## config.mk

```make
export PLATFORM = ihp-sg13g2
export DESIGN_NAME = ctrl_state_seq
export DESIGN_NICKNAME = d
export VERILOG_FILES = /design/src/rtl/ctrl_state_seq.sv
export SDC_FILE = /design/constraint.sdc
export NUM_CORES = 1
export LEC_CHECK = 0
export BUFFER_PORTS_ARGS = -buffer_cell sg13g2_buf_4
export CAP_MARGIN = 20
export CORE_MARGIN = 20
export CORE_UTILIZATION = 58
export DETAILED_ROUTE_END_ITERATION = 6
export PLACE_DENSITY = 0.82
export SYNTH_ARGS = -nofsm -noshare
export SYNTH_HDL_FRONTEND = slang
export SYNTH_SLANG_ARGS = --single-unit
export TNS_END_PERCENT = 10
```

## constraint.sdc

```tcl
create_clock -name CLK -period 2.2 [get_ports CLK]
set_clock_uncertainty 0.05 [all_clocks]
set_input_delay 0.44 -clock CLK [delete_from_list [all_inputs] [get_ports CLK]]
set_output_delay 0.44 -clock CLK [all_outputs]
set_load 0.1 [all_outputs]
```

## src/rtl/ctrl_state_seq.sv

```systemverilog
// ctrl_state_seq: current-state register and per-state datapath strobe
// generation for the multi-cycle CPU control unit. It also provides the sticky
// halt and illegal-state flags and the retired-instruction counter.
module ctrl_state_seq #(
    parameter logic [5:0] OP_JUMP = 6'b111000,
    parameter logic [5:0] OP_HALT = 6'b111111,
    parameter logic [5:0] OP_SW   = 6'b100110,
    parameter logic [5:0] OP_LW   = 6'b100111,
    parameter int         CNT_W   = 16
) (
    input  logic             CLK,
    input  logic             RST,
    input  logic [2:0]       n_state,
    input  logic [5:0]       Opcode,
    output logic [2:0]       cur_state,
    output logic             PCWre,
    output logic             IRWre,
    output logic             RegWre,
    output logic             mRD,
    output logic             mWR,
    output logic             halted,
    output logic             state_err,
    output logic [CNT_W-1:0] instr_count
);

    typedef enum logic [2:0] {
        S_IF   = 3'b000,
        S_ID   = 3'b001,
        S_EXE  = 3'b010,
        S_WB   = 3'b011,
        S_HALT = 3'b111
    } state_t;

    state_t             state_q, state_d;
    logic               halted_q, halted_d;
    logic               err_q, err_d;
    logic [CNT_W-1:0]   cnt_q, cnt_d;

    // Decode the datapath strobes from the registered state and the current opcode.
    always_comb begin
        // NOTE: every output of a combinational block gets a default first so no path can infer a latch.
        PCWre  = 1'b0;
        IRWre  = 1'b0;
        RegWre = 1'b0;
        mRD    = 1'b0;
        mWR    = 1'b0;
        unique case (state_q)
            S_IF: IRWre = 1'b1;
            S_ID: PCWre = (Opcode == OP_JUMP);
            S_WB: begin
                PCWre  = 1'b1;
                RegWre = (Opcode != OP_SW);
                mRD    = (Opcode == OP_LW);
                mWR    = (Opcode == OP_SW);
            end
            default: ;
        endcase
    end

    // Next-state selection: halt hold and halt entry win over n_state, and an
    // illegal n_state falls back to IF while raising the sticky error flag.
    always_comb begin
        state_d  = state_q;
        halted_d = halted_q;
        err_d    = err_q;
        if (state_q == S_HALT) begin
            state_d = S_HALT;
        end else if (state_q == S_ID && Opcode == OP_HALT) begin
            state_d  = S_HALT;
            halted_d = 1'b1;
        end else if (n_state[2] == 1'b0) begin
            state_d = state_t'(n_state);
        end else begin
            state_d = S_IF;
            err_d   = 1'b1;
        end
    end

    // An instruction retires on the edge where the PC is written; the counter wraps silently.
    always_comb begin
        cnt_d = cnt_q;
        if (PCWre) begin
            cnt_d = cnt_q + CNT_W'(1);
        end
    end

    // State, flag and counter registers; reset dominates, so an in-flight instruction is discarded.
    always_ff @(posedge CLK) begin
        // NOTE: sequential state uses non-blocking assignments so every register samples pre-edge values.
        if (RST) begin
            state_q  <= S_IF;
            halted_q <= 1'b0;
            err_q    <= 1'b0;
            cnt_q    <= '0;
        end else begin
            state_q  <= state_d;
            halted_q <= halted_d;
            err_q    <= err_d;
            cnt_q    <= cnt_d;
        end
    end

    assign cur_state   = state_q;
    assign halted      = halted_q;
    assign state_err   = err_q;
    assign instr_count = cnt_q;

endmodule

```

==> results_dict.tcl, run 1 <==
set metrics [dict create \
    outcome "finished, final reports clean" \
    grt_setup_unrepaired "no" \
    clk_pin_slew_ns 0.07 \
    cp-startpoint "Opcode[1]" \
    yosysSeqAreaShare_pct 42.3 \
    coreArea_um2 3890 \
    worstPathArrival_ns 1.20 \
    cp.required_ns 1.71 \
    switching_share_pct 18.0 \
    switchingPower_mw 0.128 \
    fin_tns_setup_ns 0 \
    ctsResizeCount 0 \
    fin_util_pct 79.3 \
    p_per_area_nw_per_um2 230 \
    port_buffers 36 \
    critical_path_class "input port to output port" \
    whs_ns 0.257 \
    synthTopCellsByArea "dfrbpq_1, mux2_1, a21oi_2" \
    grt_pass1_vias 1126 \
    cp_cell_sequence "buf_4, and2_1, and3_1, nor2b_1, and2_1, buf_4" \
    initial_utilization_pct 62.5 \
    clkPwrFrac_pct 19.8 \
    setup_viol 0 \
    max_freq_ghz 0.592 \
    chipHeight_um 105 \
    synth_top_area_cell "dfrbpq_1" \
    vias_per_cell 5.60 \
    relSlewSlack_pct 90.3 \
    syn_inst 147 \
    synth_top_area_share_pct 42.3 \
    drc 0 \
    pwr-share-seq_pct 72.7 \
    period_minus_slack_ns 1.69 \
    cts-root-buf "buf_2" \
    fp-row-count 16 \
    path_max_fanout 2 \
    wl_metal3_mm 1.65 \
    final_layout_size_suffix_gt1_share_pct 28.4 \
    diodes 0 \
    dr.pass1.iters 4 \
    first_iter_violations 73 \
    dpl.hpwl_mm 3.78 \
    synthXorXnorAreaFrac_pct 0 \
    clk_path_buf_depth 2 \
    synth.area.mux_share_pct 10.4 \
    post-route-period-util_pct 76.8 \
    antenna_found_initial 0 \
    yosys.area_share.simple_pct 29.0 \
    slew_violations 0 \
    r2r_start "cur_state[0]$_SDFF_PP0_" \
    worst_pin_slew_ns 0.243 \
    critPathLaunchType "input port" \
    drt-metal2-wl_mm 2.98 \
    htree_levels 2 \
    grt_max_degree 9 \
    drv_fanout 0 \
    synthTopCellsByCount "dfrbpq_1, nor2_1, nor2b_1, a21oi_2, mux2_1" \
    clk_latency_ns 0.21 \
    p_comb_share_pct 7.5 \
    cp_slowest_stage_delay_ns 0.16 \
    synth_compound_gate_area_share_pct 11.6 \
    cts_tree "done" \
    gp_congestion 0.480 \
    postCtsSetupBuffers 0 \
    numCtsBuffers 5 \
    p_leak_nw 71.1 \
    grt_pass1_wl_mm 7.57 \
    die_area_um2 11000 \
    wire_per_inst_um 22.8 \
    track_usage_pct 6.43 \
    grt_overflow 0 \
    hp-class "register to register" \
    maxCapViolCount 0 \
    intPower_mw 0.582 \
    ir_worst_vdd_uv 3280 \
    hold_start "state_err$_SDFFE_PP0P_" \
    synth_most_common_cell "dfrbpq_1" \
    syn_to_final_growth_pct 26.8 \
    power_mw 0.710 \
    finish.net_count 218 \
    via_count 1165 \
    wl_metal4_um 100 \
    synth_warnings 1 \
    mappedNetlistArea_um2 2430 \
    critical-path-slowest-cell "and3_1" \
    antenna_left 0 \
    avgSynthCellArea_um2 16.6 \
    synth_comb_area_leader "simple AND/OR/NAND/NOR gates" \
    synth.distinct_cells 26 \
    nWellTaps 0 \
    final_hold_viol_count 0 \
    endpoint_kind "output port" \
    yosys_most_used_dff "dfrbpq_1" \
    ctsHoldBuffers 0 \
    cts_sinks 21 \
    pin_count 37 \
    fp.dieW_um 105 \
    wirelength_mm 4.73 \
    synth-seq-cells 21 \
]
stage by stage:
| stage | setup WS [ns] | cells | instance area [µm²] |
|---|---|---|---|
| after floorplan | 0.260 | 167 | 2580 |
| after global placement | 0.605 | 200 | 3020 |
| after detailed placement | 0.537 | 200 | 3020 |
| after CTS | 0.535 | 208 | 3090 |
| after global routing | 0.448 | 208 | 3090 |
| final | 0.511 | 208 | 3090 |
worst paths after layout:
kind / cells after the start / endpoint / slack, ns
max reg2reg: 4 / instr_count[15]$_SDFFE_PP0P_ / 0.93
min reg2reg: 2 / state_err$_SDFFE_PP0P_ / 0.26
min: 2 / state_err$_SDFFE_PP0P_ / 0.26
max: 6 / mWR / 0.51
cell families (layout without fill, tap and decap cells):
| kind of cell | after synthesis | count (layout) |
|---|---|---|
| AND/OR/NAND/NOR | 74 | 74 |
| AO/OA/AOI/OAI | 22 | 22 |
| flip-flops | 21 | 21 |
| buffers and inverters | 15 | 56 |
| multiplexers | 14 | 14 |
| other | 1 | 21 |
area by class of cell:
| cell class | instances | area (µm²) |
|---|---|---|
| fillers | 166 | 804 |
| clock inverters | 3 | 16.3 |
| multi-input cells | 110 | 1240 |
| tie cells | 21 | 152 |
| clock buffers | 5 | 45.4 |
| inverters | 5 | 27.2 |
| repair buffers | 43 | 573 |
| flip-flops and latches | 21 | 1030 |
cell usage in the layout (no fill, tap or decap):
cell	Yosys	final
buf_4	5	36
dfrbpq_1	21	21
tiehi	1	21
nor2_1	19	19
nor2b_1	16	16
a21oi_2	14	14
mux2_1	14	14
inv_1	5	8
nand3_1	7	7
nand4_1	7	7
buf_1	3	7
and4_1	6	6
a21oi_1	6	6
buf_2	1	5
nand2_1	4	4
and2_1	4	4
nand3b_1	2	2
and3_1	2	2
a21o_1	2	2
nand2b_1	2	2
nor3_2	1	1
nor3_1	1	1
or2_2	1	1
and2_2	1	1
nand2b_2	1	1
per-layer routing:
layer	part of all wire (%)	global-route usage, %	vias to the layer above
Metal5	0	0	-
Metal2	63	19.5	508
Metal3	35	7.87	36
Metal1	-	-	621
Metal4	2.1	0	0
state kept, by name (all words and copies together) (netlist names):
name / count
state_err: 1
instr_count: 16
halted: 1
cur_state: 3
critical path, delay by kind of cell:
family	cells	cell delay [ns]
simple gates	4	0.53
buf+inv	2	0.23
power groups by stage:
| stage | logic, mW | registers (mW) | clock network, mW |
|---|---|---|---|
| final | 0.0536 | 0.516 | 0.141 |
| after global routing | 0.0583 | 0.514 | 0.163 |
| after CTS | 0.0529 | 0.516 | 0.145 |
| after detailed placement | 0.0527 | 0.526 | 0 |
| after global placement | 0.0506 | 0.526 | 0 |
| after floorplan | 0.0243 | 0.536 | 0 |
Note: power is estimated with default switching activity, not from simulation.
==> inputs of run 2 (changes only) <==
Settings changed: CORE_UTILIZATION 58 to 54, PLACE_DENSITY 0.82 to 0.77.
Clock period 2.2 ns to 1.7 ns, I/O delays scaled along.
==> run 2 against run 1 <==
Sequential power grew 30%. Worst setup slack lost 0.33 ns. Sequential cell count is the same. Register-to-register slack lost 0.51 ns. Power grew 28%. Die area grew 4.5%. Final cell count is the same. First-iteration DRC count shrank 58%. Critical path depth shrank 2. Clock-buffer cell count is the same. Clock power grew 21%. Final area grew 0.24%.
==> results_dict.tcl, run 2 (synthesis gave the netlist of run 1 again) <==
set metrics [dict create \
    grt_overflow 0 \
    dpl.hpwl_mm 3.74 \
    first_iter_violations 31 \
    hp-class "register to register" \
    endpoint_kind "output port" \
    clk_path_buf_depth 2 \
    antenna_found_initial 0 \
    largest_reg_flops 16 \
    fp.dieW_um 107 \
    slew_violations 0 \
    setup_ws_ns 0.176 \
    port_buffers 36 \
    ir_worst_vdd_uv 2070 \
    coreArea_um2 4290 \
    wire_per_inst_um 21.6 \
    period_minus_slack_ns 1.52 \
    pin_count 37 \
    die_area_um2 11500 \
    numCtsBuffers 5 \
    maxCapViolCount 0 \
    htree_levels 2 \
    vias_per_cell 5.30 \
    switchingPower_mw 0.153 \
    outcome "finished, final reports clean" \
    grt_setup_unrepaired "no" \
    initial_utilization_pct 56.7 \
    clk_latency_ns 0.20 \
    track_usage_pct 5.83 \
    p_comb_share_pct 7.6 \
    cts_tree "done" \
    worstPathArrival_ns 1.13 \
    path_max_fanout 7 \
    fin_util_pct 72.2 \
    critical_path_class "register to output port" \
    fp-row-count 17 \
    critPathLaunchType "register" \
    diodes 0 \
    grt_max_degree 9 \
    via_count 1102 \
    r2r_cells 4 \
    fin_tns_setup_ns 0 \
    wirelength_mm 4.49 \
    drc 0 \
    worst_pin_slew_ns 0.255 \
    setup_viol 0 \
    clkPwrFrac_pct 18.7 \
    intPower_mw 0.755 \
    post-route-period-util_pct 89.6 \
    chipHeight_um 107 \
    clk_pin_slew_ns 0.06 \
    gp_congestion 0.503 \
    syn_to_final_growth_pct 27.1 \
    cp.required_ns 1.31 \
    grt_pass1_wl_mm 7.24 \
    relSlewSlack_pct 89.8 \
    dr.pass1.iters 4 \
    ctsResizeCount 0 \
    ctsHoldBuffers 0 \
    cts_sinks 21 \
    grt_pass1_vias 1123 \
    cts-root-buf "buf_2" \
    pwr-share-seq_pct 73.7 \
    max_freq_ghz 0.656 \
    postCtsSetupBuffers 0 \
    layout_commonest_cell "buf_4" \
    pre_cts_slack_ns 0.252 \
    p_leak_nw 94.1 \
    whs_path_depth 2 \
    finish.net_count 218 \
    final_cell_mix "buf_4, dfrbpq_1, tiehi" \
    final_hold_viol_count 0 \
    drv_fanout 0 \
    nWellTaps 0 \
    whs_ns 0.251 \
    switching_share_pct 16.9 \
    p_per_area_nw_per_um2 293 \
    antenna_left 0 \
    final_layout_size_suffix_gt1_share_pct 28.8 \
]
[run 2: cell count changes in the layout (fill, tap and decap cells not counted)]
| cell | delta |
|---|---|
| nor3_2 | +1 |
| nor3_1 | -1 |
[run 2: final timing paths]
kind / start / end / slack, ns
worst max-delay path: cur_state[1]$_SDFF_PP0_ / mRD / 0.18
worst min-delay path: state_err$_SDFFE_PP0P_ / state_err$_SDFFE_PP0P_ / 0.25
worst min register to register: state_err$_SDFFE_PP0P_ / state_err$_SDFFE_PP0P_ / 0.25
worst max register to register: cur_state[1]$_SDFF_PP0_ / instr_count[13]$_SDFFE_PP0P_ / 0.42
[run 2: worst max-delay path, stage by stage (launching register included)]
cell and delay (ns):
dfrbpq_1 0.26, nand3b_1 0.27, nor2b_1 0.13, and2_1 0.12
buf_4 0.16
[run 2: power by group through the flow]
stage | logic (mW) | clock network [mW] | registers [mW]
final | 0.0690 | 0.170 | 0.669
after global routing | 0.0743 | 0.196 | 0.667
after global placement | 0.0659 | 0 | 0.681
after CTS | 0.0687 | 0.178 | 0.669
after detailed placement | 0.0686 | 0 | 0.682
after floorplan | 0.0317 | 0 | 0.694
[run 2: final cells by class]
type                    instances  area [µm²]
clock inverters                 3        16.3
multi-input cells             110        1250
fillers                       205        1190
repair buffers                 43         573
flip-flops and latches         21        1030
tie cells                      21         152
inverters                       5        27.2
clock buffers                   5        45.4
[run 2: stage by stage]
step           instance area, µm²  power [mW]  cells
3_5_place_dp                 3030       0.750    200
3_3_place_gp                 3030       0.747    200
4_1_cts                      3090       0.915    208
2_1_floorplan                2590       0.726    167
5_1_grt                      3090       0.937    208
6_report                     3090       0.908    208
[run 2: metal layers]
layer   vias to the layer above  share of wire (%)  track usage, %  routed length [µm]
Metal1                      625                  -               -                   -
Metal2                      456                 60            16.6                2710
Metal3                       21                 36            7.54                1610
Metal4                        0                3.8           0.481                 172
Metal5                        -                  0               0                   0
==> inputs of run 3 (changes only) <==
Settings changed: ABC_AREA set to 1, CORE_AREA set to 20 20 83 86, CORE_MARGIN 20 to not set, CORE_UTILIZATION 54 to not set, DIE_AREA set to 0 0 103 106, PLACE_DENSITY 0.77 to 0.74.
==> run 3 against run 2 <==
Largest cell class is now sequential cells. Largest power group unchanged. Die area is 4.9% lower. Clock-buffer cell count unchanged. Register-to-register slack lost 0.17 ns. Sequential share of layout area grew 5.1 points. Critical path depth increased by 5.
==> results_dict.tcl, run 3 <==
set metrics [dict create \
    outcome "finished, final reports clean" \
    wl_metal3_mm 1.34 \
    final_cell_mix "buf_4, nor2_1, inv_1" \
    nWellTaps 0 \
    dpl.hpwl_mm 3.10 \
    synth_most_common_cell "nor2_1" \
    grt.metal2_usage_pct 13.9 \
    critical_path_class "register to register" \
    yosys_most_used_dff "dfrbpq_1" \
    vias_per_cell 4.79 \
    register_area_um2 1030 \
    yosysSeqAreaShare_pct 53.2 \
    relSlewSlack_pct 90.9 \
    track_usage_pct 4.99 \
    grt_pass1_vias 1005 \
    fp.dieW_um 103 \
    initial_utilization_pct 51.2 \
    ff2ff_setup_slack_ns 0.25 \
    cp.required_ns 1.72 \
    critPathLaunchType "register" \
    p_leak_nw 82.9 \
    fp-row-count 16 \
    grt_setup_unrepaired "no" \
    syn_inst 128 \
    cts_sinks 21 \
    grt_overflow 0 \
    syn_to_final_growth_pct 39.0 \
    synth.distinct_cells 17 \
    endpoint_kind "register" \
    finish.net_count 202 \
    ir_worst_vdd_uv 3150 \
    die_area_um2 10900 \
    post-route-period-util_pct 85.1 \
    ctsHoldBuffers 0 \
    synth-seq-cells 21 \
    synth_top_area_share_pct 53.2 \
    grt_max_degree 9 \
    clk_pin_slew_ns 0.06 \
    largest_reg_flops 16 \
    p_per_area_nw_per_um2 333 \
    coreArea_um2 3770 \
    worst_pin_slew_ns 0.227 \
    period_minus_slack_ns 1.45 \
    synthTopCellsByCount "nor2_1, dfrbpq_1, inv_1, nor3_1, nand3_1" \
    grtUsagemetal4_pct 0.276 \
    maxCapViolCount 0 \
    multi_input_area_um2 802 \
    drv_fanout 0 \
    synthTopCellsByArea "dfrbpq_1, nor2_1, nor3_1" \
    busiest_layer "Metal2" \
    gp_congestion 0.505 \
    drt-metal2-wl_mm 2.17 \
    cp-startpoint "cur_state[2]$_SDFF_PP0_" \
    final_layout_size_suffix_gt1_share_pct 32.3 \
    drc 0 \
    setup_viol 0 \
    hold_start "RST" \
    dr.pass1.iters 4 \
    ctsResizeCount 0 \
    clk_path_buf_depth 2 \
    pin_count 37 \
    fin_util_pct 71.3 \
    diodes 0 \
    metal3_usage_pct 6.88 \
    fillCellCount 190 \
    chipHeight_um 106 \
    antenna_left 0 \
    synth_top_area_cell "dfrbpq_1" \
    hp-class "input port to register" \
    cts-root-buf "buf_2" \
    path_max_fanout 6 \
    first_iter_violations 44 \
    port_buffers 36 \
    power_mw 0.895 \
    max_freq_ghz 0.691 \
    worstPathArrival_ns 1.47 \
    htree_levels 2 \
    numCtsBuffers 5 \
    fin_tns_setup_ns 0 \
    avgSynthCellArea_um2 15.1 \
    r2r_start "cur_state[2]$_SDFF_PP0_" \
    via_count 920 \
    final_hold_viol_count 0 \
    mappedNetlistArea_um2 1930 \
    wirelength_mm 3.56 \
    postCtsSetupBuffers 0 \
    clk_latency_ns 0.19 \
    grt_pass1_wl_mm 5.88 \
    synth_warnings 1 \
    layout_commonest_cell "buf_4" \
    antenna_found_initial 0 \
    slew_violations 0 \
    wire_per_inst_um 18.5 \
    wl_metal4_um 54 \
    cts_tree "done" \
]
-- run 3: cell types whose count changed after synthesis, moves of 14 or more --
| cell | previous run | this run |
|---|---|---|
| mux2_1 | 14 | 0 |
| nor3_1 | 1 | 18 |
| nor2b_1 | 16 | 0 |
| a21oi_2 | 14 | 0 |
| inv_1 | 5 | 19 |
-- run 3: power breakdown --
| group | internal (mW) | switching, mW | total [mW] |
|---|---|---|---|
| clock network | 0.0639 | 0.0988 | 0.163 |
| registers | 0.668 | 0.00242 | 0.670 |
| logic | 0.0211 | 0.0406 | 0.0618 |
| total | 0.753 | 0.142 | 0.895 |
-- run 3: worst max-delay path: stages (launching register included) --
cell,delay [ns]
dfrbpq_1,0.23
nand3b_1,0.25
nand2_2,0.13
nand3_1,0.09
nor3_1,0.10
nand3_1,0.11
nor3_2,0.15
nand2_2,0.09
nand2b_2,0.04
nor2b_2,0.09
-- run 3: final cells by class --
type | count | share of cell area [%]
tie | 21 | 5.67
clock buffer | 5 | 1.69
inverter | 19 | 3.85
timing repair buffer | 38 | 20.0
sequential | 21 | 38.4
clock inverter | 3 | 0.607
multi-input combinational | 85 | 29.8
-- run 3: routing by layer --
layer / vias to the layer above / part of all wire, %
Metal1: 533 / -
Metal2: 379 / 61
Metal3: 8 / 38
Metal4: 0 / 1.5
Metal5: - / 0
-- run 3: cells by family after synthesis --
group                  share of synthesized area (%)
AO/OA/AOI/OAI                                   3.28
AND/OR/NAND/NOR                                 37.1
other                                          0.375
flip-flops                                      53.2
buffers and inverters                           6.10
-- run 3: through the flow --
| step | cells | instance area, µm² | hold slack, ns | worst slack, ns |
|---|---|---|---|---|
| after floorplan | 148 | 2100 | 0.405 | -0.0934 |
| after CTS | 192 | 2690 | 0.228 | 0.252 |
| after global routing | 192 | 2690 | 0.220 | 0.119 |
| after detailed placement | 184 | 2630 | 0.230 | 0.138 |
| final | 192 | 2690 | 0.236 | 0.253 |
| after global placement | 184 | 2630 | 0.229 | 0.200 |
-- run 3: final timing paths --
| path | end | cells past startpoint |
|---|---|---|
| hold reg to reg | state_err$_SDFFE_PP0P_ | 2 |
| hold / removal | halted$_SDFFE_PP0P_ | 2 |
| setup / recovery | instr_count[15]$_SDFFE_PP0P_ | 9 |
| setup reg to reg | instr_count[15]$_SDFFE_PP0P_ | 9 |
